===== src/rtl/instr_fetch.sv =====
// Instruction fetch stage: PC register, single-outstanding imem handshake,
// skid buffer for decode stall, redirect with drain of stale requests, IF/ID register.
module instr_fetch #(
   parameter logic [31:0] RESET_PC  = 32'h0000_0000,
   parameter logic [31:0] NOP_INSTR = 32'h0000_0013
) (
   input  logic        clk,
   input  logic        rst,
   input  logic        stall_i,
   input  logic        redirect_valid_i,
   input  logic [31:0] redirect_pc_i,
   output logic        imem_req_o,
   output logic [31:0] imem_addr_o,
   input  logic        imem_ready_i,
   input  logic [31:0] imem_rdata_i,
   output logic [31:0] instr_o,
   output logic [31:0] pc_o,
   output logic [31:0] pc_plus4_o,
   output logic        valid_o
);

   typedef enum logic [1:0] {
      S_REQ   = 2'd0,
      S_HOLD  = 2'd1,
      S_DRAIN = 2'd2
   } state_e;

   state_e      state_q, state_d;
   logic [31:0] pc_q, pc_d;
   logic [31:0] drain_addr_q, drain_addr_d;
   logic [31:0] buf_instr_q, buf_instr_d;
   logic [31:0] buf_pc_q, buf_pc_d;
   logic [31:0] instr_q, instr_d;
   logic [31:0] id_pc_q, id_pc_d;
   logic        valid_q, valid_d;

   always_comb begin
      // NOTE: every _d defaults to its _q so no path through the case infers a latch.
      state_d      = state_q;
      pc_d         = pc_q;
      drain_addr_d = drain_addr_q;
      buf_instr_d  = buf_instr_q;
      buf_pc_d     = buf_pc_q;
      instr_d      = instr_q;
      id_pc_d      = id_pc_q;
      valid_d      = valid_q;

      if (redirect_valid_i) begin
         valid_d = 1'b0;
         instr_d = NOP_INSTR;
         pc_d    = {redirect_pc_i[31:2], 2'b00};
         unique case (state_q)
            S_REQ: begin
               if (!imem_ready_i) begin
                  state_d      = S_DRAIN;
                  drain_addr_d = pc_q;
               end
            end
            S_HOLD:  state_d = S_REQ;
            S_DRAIN: state_d = imem_ready_i ? S_REQ : S_DRAIN;
            default: state_d = S_REQ;
         endcase
      end else begin
         unique case (state_q)
            S_REQ: begin
               if (imem_ready_i) begin
                  pc_d = pc_q + 32'd4;
                  if (stall_i) begin
                     buf_instr_d = imem_rdata_i;
                     buf_pc_d    = pc_q;
                     state_d     = S_HOLD;
                  end else begin
                     instr_d = imem_rdata_i;
                     id_pc_d = pc_q;
                     valid_d = 1'b1;
                  end
               end else if (!stall_i) begin
                  valid_d = 1'b0;
                  instr_d = NOP_INSTR;
               end
            end
            S_HOLD: begin
               if (!stall_i) begin
                  instr_d = buf_instr_q;
                  id_pc_d = buf_pc_q;
                  valid_d = 1'b1;
                  state_d = S_REQ;
               end
            end
            S_DRAIN: begin
               // The response belongs to the pre-redirect stream and is dropped.
               if (imem_ready_i) state_d = S_REQ;
               if (!stall_i) begin
                  valid_d = 1'b0;
                  instr_d = NOP_INSTR;
               end
            end
            default: state_d = S_REQ;
         endcase
      end
   end

   always_ff @(posedge clk) begin
      // NOTE: reset is synchronous and wins over any response arriving the same edge.
      if (rst) begin
         state_q      <= S_REQ;
         pc_q         <= RESET_PC;
         drain_addr_q <= RESET_PC;
         buf_instr_q  <= '0;
         buf_pc_q     <= '0;
         instr_q      <= NOP_INSTR;
         id_pc_q      <= RESET_PC;
         valid_q      <= 1'b0;
      end else begin
         // NOTE: non-blocking assignments keep every flop sampling pre-edge values.
         state_q      <= state_d;
         pc_q         <= pc_d;
         drain_addr_q <= drain_addr_d;
         buf_instr_q  <= buf_instr_d;
         buf_pc_q     <= buf_pc_d;
         instr_q      <= instr_d;
         id_pc_q      <= id_pc_d;
         valid_q      <= valid_d;
      end
   end

   // Request and address depend only on state so they stay stable while waiting.
   assign imem_req_o  = (state_q != S_HOLD);
   assign imem_addr_o = (state_q == S_DRAIN) ? drain_addr_q : pc_q;
   assign instr_o     = instr_q;
   assign pc_o        = id_pc_q;
   assign pc_plus4_o  = id_pc_q + 32'd4;
   assign valid_o     = valid_q;

endmodule


===== config.mk =====
export PLATFORM = asap7
export DESIGN_NAME = instr_fetch
export DESIGN_NICKNAME = d
export VERILOG_FILES = /design/src/rtl/instr_fetch.sv
export SDC_FILE = /design/constraint.sdc
export NUM_CORES = 1
export LEC_CHECK = 0
export ABC_AREA = 1
export BUFFER_PORTS_ARGS = -buffer_cell BUFx2_ASAP7_75t_R
export CORE_MARGIN = 1
export CORE_UTILIZATION = 44
export CORNER = BC
export CTS_CLUSTER_SIZE = 12
export DETAILED_ROUTE_END_ITERATION = 6
export PLACE_DENSITY = 0.74
export SYNTH_ARGS = -nofsm -noshare
export SYNTH_HDL_FRONTEND = slang
export SYNTH_SLANG_ARGS = --single-unit

===== constraint.sdc =====
# times in ps, capacitances in fF
create_clock -name clk -period 270 [get_ports clk]
set_input_delay 54 -clock clk [delete_from_list [all_inputs] [get_ports clk]]
set_output_delay 54 -clock clk [all_outputs]
set_load 1 [all_outputs]

===== asap7_excerpts/config.mk =====
# Some lines of asap7/config.mk
# The design's config.mk overrides what is set with ?=.
export DONT_USE_CELLS          = *x1p*_ASAP7* *xp*_ASAP7*
export DONT_USE_CELLS          += SDF* ICG*
export IO_PLACER_H             ?= M4
export IO_PLACER_V             ?= M5
export PLACE_DENSITY ?= 0.60
export MIN_ROUTING_LAYER       ?= M2
export MIN_CLK_ROUTING_LAYER   ?= M4
export MAX_ROUTING_LAYER       ?= M7

===== asap7_excerpts/tech.lef =====
# Some lines of asap7/lef/asap7_tech_1x_201209.lef
LAYER M1
  TYPE ROUTING ;
  DIRECTION VERTICAL ;
  PITCH 0.036 ;
  WIDTH 0.018 ;
END M1
LAYER M2
  TYPE ROUTING ;
  DIRECTION HORIZONTAL ;
  WIDTH 0.018 ;
  PITCH 0.045 0.036 ;
END M2
LAYER M3
  TYPE ROUTING ;
  DIRECTION VERTICAL ;
  PITCH 0.036 ;
  WIDTH 0.018 ;
END M3
LAYER M4
  TYPE ROUTING ;
  DIRECTION HORIZONTAL ;
  PITCH 0.048 ;
  WIDTH 0.024 ;
END M4
LAYER M5
  TYPE ROUTING ;
  DIRECTION VERTICAL ;
  PITCH 0.048 ;
  WIDTH 0.024 ;
END M5
LAYER M6
  TYPE ROUTING ;
  DIRECTION HORIZONTAL ;
  PITCH 0.064 ;
  WIDTH 0.032 ;
END M6
LAYER M7
  TYPE ROUTING ;
  DIRECTION VERTICAL ;
  PITCH 0.064 ;
  WIDTH 0.032 ;
  TYPE ROUTING ;
  DIRECTION VERTICAL ;
END M7
# Some lines of asap7/lef/asap7sc7p5t_28_R_1x_220121a.lef
SITE asap7sc7p5t
  CLASS CORE ;
  SIZE 0.054 BY 0.270 ;
END asap7sc7p5t

===== asap7_excerpts/setRC.tcl =====
# Some lines of asap7/setRC.tcl
# Resistance in kohm and capacitance in fF, per um of wire. Final timing uses extracted values instead.
set_layer_rc -layer M2 -resistance 4.62311E-02 -capacitance 1.84542E-01
set_layer_rc -layer M3 -resistance 3.63251E-02 -capacitance 1.53955E-01
set_layer_rc -layer M4 -resistance 2.03083E-02 -capacitance 1.89434E-01
set_layer_rc -layer M5 -resistance 1.93005E-02 -capacitance 1.71593E-01
set_layer_rc -layer M6 -resistance 1.18619E-02 -capacitance 1.76146E-01
set_layer_rc -layer M7 -resistance 1.25311E-02 -capacitance 1.47030E-01
set_wire_rc -signal -resistance 3.23151E-02 -capacitance 1.73323E-01
set_wire_rc -clock -resistance 5.13971E-02 -capacitance 1.44549E-01

===== asap7_excerpts/cells.lib =====
/* Excerpt of the cell library that the flow read, with its values unchanged. Cells: for some kinds
   of gate, the type with the most total area after synthesis of the first run. It also covers part
   of the worst setup path after layout of the first run. Some of that path's arcs have their delay
   table, with only the index points near the path's slews and loads. Further tables are examples,
   with their first few index points only. All files have the units and conditions of the first.
   Everything else is left out. */
/* asap7/lib/NLDM/asap7sc7p5t_INVBUF_RVT_FF_nldm_220122.lib.gz */
library (asap7sc7p5t_INVBUF_RVT_FF_nldm_211120) {
  delay_model : table_lookup;
  capacitive_load_unit (1,ff);
  leakage_power_unit : "1pW";
  time_unit : "1ps";
  voltage_unit : "1V";
  input_threshold_pct_fall : 50;
  input_threshold_pct_rise : 50;
  nom_temperature : 0;
  nom_voltage : 0.77;
  output_threshold_pct_fall : 50;
  output_threshold_pct_rise : 50;
  slew_lower_threshold_pct_fall : 10;
  slew_lower_threshold_pct_rise : 10;
  slew_upper_threshold_pct_fall : 90;
  slew_upper_threshold_pct_rise : 90;
  operating_conditions (PVT_0P77V_0C) {
    process : 1;
    temperature : 0;
    voltage : 0.77;
  }
  lu_table_template (delay_template_7x7_x1) {
    variable_1 : input_net_transition;
    variable_2 : total_output_net_capacitance;
  }
  cell (BUFx6f_ASAP7_75t_R) {
    area : 0.1458;
    pin (Y) {
      direction : output;
      function : "A";
      timing () {
        related_pin : "A";
        timing_sense : positive_unate;
        timing_type : combinational;
        cell_fall (delay_template_7x7_x1) {
          index_1 ("5, 10");
          index_2 ("2.88, 5.76");
          values ( \
            "11.6621, 13.293", \
            "13.3651, 14.9841" \
          );
        }
      }
    }
    pin (A) {
      direction : input;
      capacitance : 1.33316;
    }
  }
}
/* asap7/lib/NLDM/asap7sc7p5t_OA_RVT_FF_nldm_211120.lib.gz */
library (asap7sc7p5t_OA_RVT_FF_nldm_211120) {
  cell (OA211x2_ASAP7_75t_R) {
    area : 0.11664;
    leakage_power () {
      value : 109.87;
    }
    pin (Y) {
      direction : output;
      function : "(A1 * B * C) + (A2 * B * C)";
    }
    pin (A1) {
      direction : input;
      capacitance : 0.541166;
    }
    pin (A2) {
      direction : input;
      capacitance : 0.570419;
    }
    pin (B) {
      direction : input;
      capacitance : 0.437017;
    }
    pin (C) {
      direction : input;
      capacitance : 0.447261;
    }
  }
}
/* asap7/lib/NLDM/asap7sc7p5t_SIMPLE_RVT_FF_nldm_211120.lib.gz */
library (asap7sc7p5t_SIMPLE_RVT_FF_nldm_250407) {
  lu_table_template (delay_template_7x7) {
    variable_1 : input_net_transition;
    variable_2 : total_output_net_capacitance;
  }
  power_lut_template (power_template_7x7) {
    variable_1 : input_transition_time;
    variable_2 : total_output_net_capacitance;
  }
  cell (AND3x4_ASAP7_75t_R) {
    area : 0.20412;
    pin (Y) {
      direction : output;
      function : "(A * B * C)";
      timing () {
        related_pin : "A";
        timing_sense : positive_unate;
        timing_type : combinational;
        cell_fall (delay_template_7x7) {
          index_1 ("20, 40");
          index_2 ("5.76, 11.52");
          values ( \
            "24.4454, 28.5564", \
            "30.0981, 34.3032" \
          );
        }
      }
    }
    pin (A) {
      direction : input;
      capacitance : 1.08526;
    }
    pin (B) {
      direction : input;
      capacitance : 1.04071;
    }
    pin (C) {
      direction : input;
      capacitance : 1.07619;
    }
  }
  cell (NAND2x1_ASAP7_75t_R) {
    area : 0.08748;
    cell_leakage_power : 73.0228;
    leakage_power () {
      value : 73.0228;
    }
    pin (Y) {
      direction : output;
      function : "(!A) + (!B)";
      timing () {
        related_pin : "B";
        timing_sense : negative_unate;
        timing_type : combinational;
        cell_rise (delay_template_7x7) {
          index_1 ("10, 20");
          index_2 ("1.44, 2.88, 5.76");
          values ( \
            "9.91639, 13.8902, 21.6295", \
            "12.84, 17.2648, 25.0184" \
          );
        }
      }
    }
    pin (A) {
      direction : input;
      capacitance : 1.07898;
    }
    pin (B) {
      direction : input;
      capacitance : 1.08055;
    }
  }
  cell (NOR2x1_ASAP7_75t_R) {
    area : 0.08748;
    cell_leakage_power : 45.8729;
    leakage_power () {
      value : 45.8729;
    }
    pin (Y) {
      direction : output;
      function : "(!A * !B)";
      timing () {
        related_pin : "A";
        timing_sense : negative_unate;
        timing_type : combinational;
        cell_fall (delay_template_7x7) {
          index_1 ("5, 10, 20");
          index_2 ("1.44, 2.88");
          values ( \
            "8.75091, 12.1944", \
            "10.2766, 13.7406", \
            "13.0528, 16.8839" \
          );
        }
      }
      internal_power () {
        related_pin : "B";
        rise_power (power_template_7x7) {
          index_1 ("5, 10");
          index_2 ("0.72, 1.44, 2.88");
          values ( \
            "0.582777, 0.596245, 0.607077", \
            "0.567803, 0.578972, 0.593691" \
          );
        }
      }
    }
    pin (A) {
      direction : input;
      capacitance : 1.08944;
    }
    pin (B) {
      direction : input;
      capacitance : 1.10419;
    }
  }
  cell (XOR2x2_ASAP7_75t_R) {
    area : 0.16038;
    pin (Y) {
      direction : output;
      function : "(A * !B) + (!A * B)";
      timing () {
        related_pin : "A";
        timing_sense : non_unate;
        timing_type : combinational;
        cell_rise (delay_template_7x7) {
          index_1 ("5, 10");
          index_2 ("1.44, 2.88");
          values ( \
            "23.4709, 26.0977", \
            "24.9618, 27.5928" \
          );
        }
      }
    }
    pin (A) {
      direction : input;
      capacitance : 0.995826;
    }
    pin (B) {
      direction : input;
      capacitance : 1.08174;
    }
  }
}
/* asap7/lib/NLDM/asap7sc7p5t_SEQ_RVT_FF_nldm_220123.lib */
library (asap7sc7p5t_SEQ_RVT_FF_nldm_220123) {
  power_lut_template (passive_power_template_7x1) {
    variable_1 : input_transition_time;
  }
  cell (DFFHQNx1_ASAP7_75t_R) {
    area : 0.2916;
    leakage_power () {
      value : 150.698;
    }
    pin (QN) {
      direction : output;
      function : "IQN";
    }
    pin (CLK) {
      direction : input;
      capacitance : 0.52201;
      internal_power () {
        when : "(!D * !QN)";
        fall_power (passive_power_template_7x1) {
          index_1 ("5, 10, 20");
          values ( \
            "0.729938, 0.724046, 0.718802" \
          );
        }
      }
    }
    pin (D) {
      direction : input;
      capacitance : 0.62135;
    }
    ff (IQN,IQNN) {
      clocked_on : "CLK";
      next_state : "!D";
    }
  }
}

== Cells and area after synthesis of the first run, for the excerpt's cell types ==
{| class="wikitable"
|+ Instances and area
! library cell !! count !! area of all instances (um^2)
|-
| DFFHQNx1 || 187 || 54.529
|-
| NOR2x1 || 157 || 13.734
|-
| NAND2x1 || 136 || 11.897
|-
| OA211x2 || 95 || 11.081
|-
| XOR2x2 || 29 || 4.651
|-
| BUFx6f || 7 || 1.021
|-
| AND3x4 || 1 || 0.204
|-
| other types (30) || 680 || 59.734
|-
| total || 1292 || 156.852
|}

== Slew, load and delay along the final worst setup path of the first run ==
Loads are pin plus wire capacitance. Wire resistance can move a delay away from a plain table lookup.

* Kind: reg-to-output
* Clock arrival at the launching flip-flop: 65.1 ps

{| class="wikitable"
|+ Arcs
! library cell !! arc !! edge in and out !! wire delay to the input (ps) !! input transition (ps) !! output load (fF) !! arc delay (ps)
|-
| DFFHQNx1 || CLK->QN || rise->rise || 0.0 || 15.8 || 1.82 || 41.5
|-
| NOR2x1 || A->Y || rise->fall || 0.1 || 19.8 || 1.95 || 14.3
|-
| NAND2x1 || B->Y || fall->rise || 0.1 || 16.4 || 3.07 || 16.4
|-
| NOR2x2 || B->Y || rise->fall || 0.3 || 24.0 || 3.90 || 13.5
|-
| AND3x4 || A->Y || fall->fall || 0.5 || 21.0 || 8.32 || 26.0
|-
| BUFx3 || A->Y || fall->fall || 1.1 || 17.0 || 1.62 || 16.1
|-
| BUFx6f || A->Y || fall->fall || 0.2 || 6.5 || 1.05 || 11.1
|-
| XOR2x2 || A->Y || fall->rise || 0.1 || 4.2 || 0.97 || 22.3
|-
| BUFx3 || A->Y || rise->rise || 0.1 || 7.7 || 1.17 || 12.1
|}

* Data arrival time: 241.1 ps
* Required time: 216.0 ps
* Slack: -25.1 ps

==> run metrics, run 1 <==
Clock Skew=4.25 ps; vias post-DR=11700; Leak Pwr=115 nW; PnR worst setup slack=-25.1 ps; total CTS buffers=17; # clock sinks=187; FF-to-FF path depth=9; status=finished, violations left; critical path arrival=241 ps; Hold Path Sink=pc_q[5]; synthesis-to-finish area growth=14.5%; most frequent cells in the layout=184 x DFFHQNx1, 168 x BUFx2, 167 x INVx1; H-tree levels=4; largest net degree at the start of global routing=63; Pwr Density=14500 mW/mm^2; Routed Antenna Nets=0; Mean Syn Cell Area=0.121 um^2; drt pass-1 iters=4; synthesized flop and latch total=187; clock latency on the worst-skew pair=64 ps; failing checks=negative setup slack; Required @ worst endpoint=216 ps; RSZ-0062 raised after global routing=yes; fmax=3.39 GHz; Post-layout nets=1521; Worst Hold Class=primary input to flop; Hold Fails Final Rpt=0; Placer Congestion=0.546; number of global-route vias before repair=10700; Design Power=2.60 mW; drt via density=7.27; Die Y=20.9 um; maximum vdd drop=4810 uV; WL per Instance=2.18 um; Fin Setup TNS=-448 ps; Placement Cell Area=170 um^2; Critical Path Source Type=flop; number of top-level pins=199; slew margin rel.=0.618; max incr delay on CP=42 ps; wire length on M2=1430 um; worst path cell trace=NOR2x1 -> NAND2x1 -> NOR2x2 -> AND3x4 -> BUFx3 -> BUFx6f -> XOR2x2 -> BUFx3; placed cells=1548; Hold Path Depth=3; Post-DP HPWL=2470 um; Remaining Overflow, GRT=0; beginning of the worst hold path=redirect_pc_i[5]; antenna cells=0; max cap viols=0; crit path capture type=output port; Buffers on Ports=190; Sw Ratio=0.289; Slew Limit Fails=0; ratio of cells with drive above 1 in the final layout=0.371; WL M4=363 um; DIE WIDTH=20.9 um; Crit. Startpoint=pc_o[3]; slowest CP cell=DFFHQNx1; area of the die=436 um^2; post-route cell area=180 um^2; fin cells=1603; clock share of power=0.372; FP Rows=69; final setup fails=24; Comb power frac=0.176; Tightest Pin Transition=122 ps; gr usage total=0.0955; CTS tree=built; Hold Buf Count CTS=0; Post-Syn Instances=1292; Psw=0.751 mW; count of different cell masters after synthesis=37; synth warn=1; routed wl M3=1590 um; Starting Density=0.447; Final min period=295 ps; r2r startpoint=state_q[1]; CP dominant cell by count=BUFx3; Core ar.=351 um^2; CTS Buffer Depth=2; worst-path fanout max=6; DRT iter0 DRCs=272; main flop type after synthesis=DFFHQNx1; root buf cell=BUFx4; Worst-path clk slew=16 ps; crit-path leading delay family=simple AND/OR/NAND/NOR gates; reg2reg end=pc_o[28]; # DRC=0; Crit Path Class=flop to output port; r2r setup slk=33 ps; CP bufs+invs=3; DR top layer=M5; first-pass GRT wire length=5420 um; total wire length=3500 um; asr flop ratio synth=0; commonest non-fill, non-tap cell in the layout=DFFHQNx1; Pint=1.85 mW; Filler cells=1795; sequential area share after synthesis=0.348; post-place setup slack=27.0 ps; synthesized area=157 um^2; Final period util=1.09; Flop pwr share=0.452
synth_stat cells (22+ instances only):
cell type  number  area share
OR4x1          42       0.027
AOI22x1        37       0.034
BUFx2          84       0.039
AO21x1         75       0.042
INVx1         169       0.047
AOI21x1        57       0.042
NAND2x1       136       0.076
NOR2x1        157       0.088
DFFHQNx1      187        0.35
AND2x2         22       0.012
OA211x2        95       0.071
XOR2x2         29       0.030
OA21x2         83       0.054
worst min-delay path, cell delays in order:
cell	delay [ps]
BUFx2	11
NAND2x1	7
AOI21x1	7
through the flow:
stage,hold WS [ps],util
2_1_floorplan,44.1,-
3_3_place_gp,45.7,0.483
3_5_place_dp,45.4,0.483
4_1_cts,1.41,0.508
5_1_grt,1.45,0.511
6_report,3.51,0.511
cell families after synthesis:
kind of cell,Yosys count,synth area share
simple gates,410,0.245
compound gates,383,0.273
buf+inv,282,0.104
flops,187,0.348
xor+xnor,29,0.0297
other cells,1,0.000279
power by group through the flow:
stage          clock network [mW]  logic, mW  registers [mW]
2_1_floorplan                   0      0.364            1.19
3_3_place_gp                    0      0.441            1.21
3_5_place_dp                    0      0.444            1.21
4_1_cts                     0.971      0.454            1.18
5_1_grt                      1.00      0.480            1.18
6_report                    0.966      0.458            1.17
routing by layer:
metal,up-vias,GRT usage
M4,130,0.0266
M1,4580,-
M5,0,0.0254
M7,-,0
M3,688,0.178
M2,6261,0.238
M6,0,0
worst max-delay path by stage:
stage          slack (ps)  cells after the start             end
4_1_cts               -29                      8  pc_plus4_o[28]
3_3_place_gp           28                      8  pc_plus4_o[28]
3_5_place_dp           27                      8  pc_plus4_o[28]
5_1_grt               -36                      8  pc_plus4_o[28]
2_1_floorplan          36                      7  pc_plus4_o[30]
6_report              -25                      8  pc_plus4_o[11]
registers in the layout, indices dropped and copies added, names as in the netlist:
signal	cells
buf_instr_q	32
instr_o	32
buf_pc_q	30
drain_addr_q	30
pc_o	30
pc_q	30
state_q	2
valid_o	1
area by class of cell:
| cell class | instances | area (um^2) | share of cell area |
|---|---|---|---|
| inverters | 178 | 8.00 | 0.0446 |
| tie cells | 6 | 0.262 | 0.00146 |
| clock buffers | 22 | 4.67 | 0.0260 |
| multi-input cells | 822 | 86.6 | 0.482 |
| flip-flops and latches | 187 | 54.6 | 0.304 |
| clock inverters | 10 | 1.52 | 0.00844 |
| well taps | 138 | 4.02 | 0.0224 |
| repair buffers | 240 | 19.9 | 0.111 |
timing repair:
item | CTS | global route
setup buffers | 13 | 9
endpoints found under the setup margin | 52 | 56
pin swaps | 15 | 10
gates resized for setup | 42 | 11
gates cloned | 1 | 1
Power figures use the tool's default switching activity.
==> run 2, diff against run 1 <==
Settings changed: CTS_CLUSTER_SIZE 12 to 30, SKIP_LAST_GASP set to 1.
==> run 2 against run 1 <==
The run still ends with negative setup slack unresolved. First-iteration DRC count is 8.1% higher. Final cell count hardly changed. Via count hardly changed. Combinational power hardly changed. Flip-flop and latch count stayed put. Critical endpoint unchanged. Largest cell class unchanged. Highest routed layer unchanged.
==> run metrics, run 2 (synthesis results as in run 1) <==
Critical Path Source Type=flop; failing checks=negative setup slack; DIE WIDTH=20.9 um (unchanged); ratio of cells with drive above 1 in the final layout=0.370 (about the same); Hold Path Sink=pc_q[5]; busiest layer in global routing=M2; crit-path leading delay family=simple AND/OR/NAND/NOR gates; M2 Resource Use GR=0.238 (about the same); first-pass GRT wire length=5410 um (about the same); fmax=3.40 GHz (+0.36%); number of global-route vias before repair=10700 (-0.047%); Pwr Density=14500 mW/mm^2 (about the same); PnR worst setup slack=-24.0 ps (+1.06 ps); Worst-path clk slew=15 ps (about the same); FP Rows=69 (unchanged); CP dominant cell by count=BUFx3; Placer Congestion=0.546 (unchanged); crit path capture type=output port; slew margin rel.=0.620 (+0.00163); Final period util=1.09 (-0.00394); total CTS buffers=17 (unchanged); most frequent cells in the layout=184 x DFFHQNx1, 175 x BUFx2, 167 x INVx1; Remaining Overflow, GRT=0 (unchanged); max incr delay on CP=41 ps (about the same); Hold Fails Final Rpt=0 (unchanged); status=finished, violations left; DRT iter0 DRCs=294 (+8.1%); critical path arrival=240 ps (about the same); gr usage total=0.0955 (about the same); stages on the worst setup path=8 (unchanged); # DRC=0 (unchanged); r2r setup slk=33 ps (about the same); number of top-level pins=199 (unchanged); Core ar.=351 um^2 (unchanged); Post-DP HPWL=2470 um (unchanged); root buf cell=BUFx4; Die Y=20.9 um (unchanged); CTS tree=built; M3 Use GR=0.177 (-0.000207); post-place setup slack=27.0 ps (unchanged); Leak Pwr=114 nW (-0.11%); Buffers on Ports=190 (unchanged); largest net degree at the start of global routing=63 (unchanged); Starting Density=0.447 (unchanged); FF-to-FF path depth=9 (unchanged); drt via density=7.26 (-0.13%); Hold Path Depth=3 (unchanged); slowest CP cell=DFFHQNx1; total wire length=3500 um (-0.20%); final setup fails=24 (unchanged); Required @ worst endpoint=216 ps (about the same); Crit Path Class=flop to output port; area of the die=436 um^2 (unchanged); beginning of the worst hold path=redirect_pc_i[5]; worst-path fanout max=6 (unchanged); Clock Skew=4.15 ps (-0.101 ps); M4 Use GR=0.0265 (-0.0000896); CTS Buffer Depth=2 (unchanged); antenna cells=0 (unchanged); synthesis-to-finish area growth=14.4% (about the same); Hold Buf Count CTS=0 (unchanged); Final min period=294 ps (-1.06 ps); worst path cell trace=NOR2x1 -> NAND2x1 -> NOR2x2 -> AND3x4 -> BUFx3 -> BUFx6f -> XOR2x2 -> BUFx3; Post-layout nets=1522 (+0.066%); drt pass-1 iters=4 (unchanged); # clock sinks=187 (unchanged); clock latency on the worst-skew pair=64 ps (about the same); Slew Limit Fails=0 (unchanged); maximum vdd drop=4810 uV (about the same); Routed Antenna Nets=0 (unchanged); max cap viols=0 (unchanged); Tightest Pin Transition=122 ps (-0.521 ps); commonest non-fill, non-tap cell in the layout=DFFHQNx1; Fin Setup TNS=-442 ps (+5.99 ps); Crit. Startpoint=pc_o[3]; RSZ-0062 raised after global routing=yes; WL per Instance=2.18 um (-0.26%); H-tree levels=4 (unchanged); vias post-DR=11700 (-0.069%); reg2reg end=pc_o[30]; Worst Hold Class=primary input to flop; CP bufs+invs=3 (unchanged); r2r startpoint=state_q[1]
==> run 2: repair_timing <==
item	in CTS	in global routing
setup endpoints to repair	52	56
setup buffers	13	10
cloned	1	1
pin swaps	15	12
gates resized for setup	35	10
==> run 2: final cells by class <==
class | count | area [um^2]
sequential | 187 | 54.6
multi-input combinational | 822 | 86.6
clock buffer | 22 | 4.67
inverter | 178 | 8.00
tie | 6 | 0.262
clock inverter | 10 | 1.52
fill | 1794 | 172
timing repair buffer | 241 | 19.9
tap | 138 | 4.02
==> run 2: routing by layer <==
layer | vias up | part of all wire | wire length (um)
M7 | - | 0 | 0
M5 | 0 | 0.033 | 114
M2 | 6244 | 0.41 | 1440
M6 | 0 | 0 | 0
M1 | 4582 | - | -
M3 | 697 | 0.45 | 1590
M4 | 128 | 0.10 | 357
==> run 2: power by group <==
group	internal [mW]	total [mW]	switching, mW
Combinational	0.210	0.456	0.246
Clock	0.518	0.964	0.446
Sequential	1.12	1.17	0.0557
Total	1.85	2.60	0.748
==> run 2: stage by stage <==
stage,cell area [um^2],hold slack (ps),power [mW],std cells,utilization
6_report,179,3.60,2.60,1604,0.511
4_1_cts,178,1.41,2.60,1594,0.508
3_5_place_dp,170,45.4,1.65,1548,0.483
5_1_grt,179,1.45,2.66,1604,0.511
3_3_place_gp,170,45.7,1.65,1548,0.483
2_1_floorplan,157,44.1,1.56,1297,-
==> run 2: worst max-delay path by stage <==
stage	end	slack (ps)
finish	pc_plus4_o[11]	-24
floorplan	pc_plus4_o[30]	36
CTS	pc_plus4_o[28]	-29
global placement	pc_plus4_o[28]	28
detailed placement	pc_plus4_o[28]	27
global route	pc_plus4_o[28]	-37
==> run 2: worst register-to-register path: cells and delay by family (launching register included) <==
| kind | cells | stage delay [ps] |
|---|---|---|
| compound gates | 2 | 57 |
| flops | 1 | 47 |
| simple gates | 3 | 41 |
| buf+inv | 4 | 80 |
==> run 3, diff against run 2 <==
--- a/config.mk
+++ b/config.mk
@@ -9,9 +9,9 @@
 export BUFFER_PORTS_ARGS = -buffer_cell BUFx2_ASAP7_75t_R
 export CORE_MARGIN = 1
-export CORE_UTILIZATION = 44
+export CORE_UTILIZATION = 50
 export CORNER = BC
 export CTS_CLUSTER_SIZE = 30
 export DETAILED_ROUTE_END_ITERATION = 6
-export PLACE_DENSITY = 0.74
+export PLACE_DENSITY = 0.81
 export SKIP_LAST_GASP = 1
 export SYNTH_ARGS = -nofsm -noshare
==> constraint.sdc (replaced) <==
# times in ps, capacitances in fF
create_clock -name clk -period 270 [get_ports clk]
set_input_delay 27 -clock clk [delete_from_list [all_inputs] [get_ports clk]]
set_output_delay 27 -clock clk [all_outputs]
set_load 1 [all_outputs]
==> run 3 against run 2 <==
The run now ends clean. Clock skew rose by 1.7 ps. Clock-buffer cell count fell by 4. First-iteration DRC count fell by 12%. Combinational power rose by 5.9%. Flip-flop and latch count did not move. Sequential power barely moved. Critical endpoint is now pc_plus4_o[28]. Highest routed layer unchanged.
==> run metrics, run 3 (synthesis results as in run 1) <==
antenna cells=0 (unchanged); FF-to-FF path depth=9 (unchanged); Fin Setup TNS=0 ps (+442 ps); CP dominant cell by count=NOR2x1; CTS tree=built; Design Power=2.59 mW (-0.17%); clock latency on the worst-skew pair=67 ps (+3 ps); Worst-path clk slew=14 ps (about the same); clock share of power=0.360 (-0.012); ratio of cells with drive above 1 in the final layout=0.412 (+0.0411); number of top-level pins=199 (unchanged); H-tree levels=4 (unchanged); first-pass GRT wire length=5450 um (+0.61%); Placement Cell Area=169 um^2 (-0.60%); Routed Antenna Nets=0 (unchanged); maximum vdd drop=4910 uV (+2.0%); total CTS buffers=17 (unchanged); Post-layout nets=1616 (+6.2%); Final min period=269 ps (-25.1 ps); post-place setup slack=39.4 ps (+12.4 ps); fin cells=1690 (+5.4%); Slew Limit Fails=0 (unchanged); beginning of the worst hold path=imem_rdata_i[15]; gr usage total=0.107 (+0.0111); synthesis-to-finish area growth=18.8%; reg2reg end=pc_q[22]; status=complete, no violations; WL per Instance=2.05 um (-6.0%); Starting Density=0.506 (+0.0594); DIE WIDTH=19.7 um (-5.6%); Die Y=19.7 um (-5.6%); largest net degree at the start of global routing=72 (+14%); Worst Hold Slack=2.38 ps (-1.22 ps); total wire length=3460 um (-0.94%); drt pass-1 iters=4 (unchanged); number of global-route vias before repair=11200 (+5.3%); Buffers on Ports=190 (unchanged); worst-path fanout max=6 (unchanged); critical path arrival=242 ps (+2 ps); Leak Pwr=117 nW (+2.2%); final setup fails=0 (-100%); drt via density=7.20 (-0.84%); Final period util=0.996 (-0.0930); root buf cell=BUFx4; slowest CP cell=DFFHQNx2; Clock Skew=5.89 ps (+1.74 ps); area of the die=389 um^2 (-11%); Pint=1.80 mW (-2.6%); fin util=0.601 (+0.0900); Placer Congestion=0.580 (+6.4%); RSZ-0062 raised after global routing=yes; placed cells=1533 (-0.97%); # DRC=0 (unchanged); slew margin rel.=0.510 (-0.110); Required @ worst endpoint=243 ps (+27 ps); Hold Fails Final Rpt=0 (unchanged); Hold Path Sink=instr_o[15]; commonest non-fill, non-tap cell in the layout=BUFx2; r2r setup slk=9 ps (-24 ps); vias post-DR=12200 (+4.5%); crit path capture type=output port; Critical Path Source Type=flop; PnR worst setup slack=1.11 ps (+25.1 ps); Filler cells=1479 (-18%); Pwr Density=13900 mW/mm^2 (-3.8%); Crit Path Class=flop to output port; Sw Ratio=0.305 (+0.0170); CTS Buffer Depth=2 (unchanged); fmax=3.72 GHz (+9.3%); post-route cell area=186 um^2 (+3.8%); max incr delay on CP=44 ps (+2 ps); Worst Hold Class=primary input to flop; FP Rows=65 (-5.8%); DRT iter0 DRCs=258 (-12%); most frequent cells in the layout=287 x BUFx2, 183 x DFFHQNx1, 167 x INVx1; Post-DP HPWL=2340 um (-5.4%); Hold Path Depth=5 (+2); Flop pwr share=0.454 (about the same); Core ar.=310 um^2 (-12%); # clock sinks=187 (unchanged); worst path cell trace=NOR2x1 -> NAND2x1 -> NOR2x2 -> AND3x4 -> NAND2x2 -> NOR2x1 -> XOR2x2 -> BUFx2; r2r startpoint=state_q[0]; Remaining Overflow, GRT=0 (unchanged); Psw=0.791 mW (+5.7%); max cap viols=0 (unchanged); Comb power frac=0.187 (+0.011); Tightest Pin Transition=157 ps (+35.2 ps)
## run 3: power by group through the flow
stage | Sequential (mW) | Combinational (mW) | Clock, mW
after global routing | 1.18 | 0.504 | 0.967
final | 1.18 | 0.483 | 0.932
after CTS | 1.18 | 0.475 | 0.939
after global placement | 1.21 | 0.434 | 0
after detailed placement | 1.21 | 0.437 | 0
after floorplan | 1.19 | 0.364 | 0
## run 3: per-layer routing
layer	wire (um)	vias to the layer above	track usage
M1	-	4769	-
M2	1360	6502	0.254
M3	1620	763	0.205
M4	349	139	0.0283
M5	132	0	0.0329
M6	0	0	0
M7	0	-	0
## run 3: timing repair
action                                  4_1_cts  5_1_grt
endpoints found under the setup margin       40       48
pin swaps                                     5       11
hold buffers                                102        2
endpoints found under the hold margin        86        2
setup buffers                                10       11
resized for setup                            20       18
## run 3: cell type report
type,instances,area (um^2),area share
multi-input combinational,822,87.1,0.467
sequential,187,54.6,0.293
timing repair buffer,335,25.8,0.139
inverter,178,8.00,0.0430
clock buffer,18,3.81,0.0204
tap,130,3.79,0.0203
clock inverter,14,2.97,0.0160
tie,6,0.262,0.00141
## run 3: worst max path at each step
stage	from	to	slack, ps	cells after the start
floorplan	pc_o[2]	pc_plus4_o[30]	63	7
global placement	pc_o[2]	pc_plus4_o[30]	41	8
detailed placement	pc_o[2]	pc_plus4_o[28]	39	8
CTS	pc_o[3]	pc_plus4_o[28]	-4	8
global route	pc_o[2]	pc_plus4_o[28]	-9	8
finish	pc_o[2]	pc_plus4_o[28]	1	8
## run 3: critical path, delay by kind of cell (launching register included)
kind	cells	cell delay [ps]
and+or+nand+nor	6	94
xor gates and xnor gates	1	24
DFF	1	44
buffers and inverters	1	13
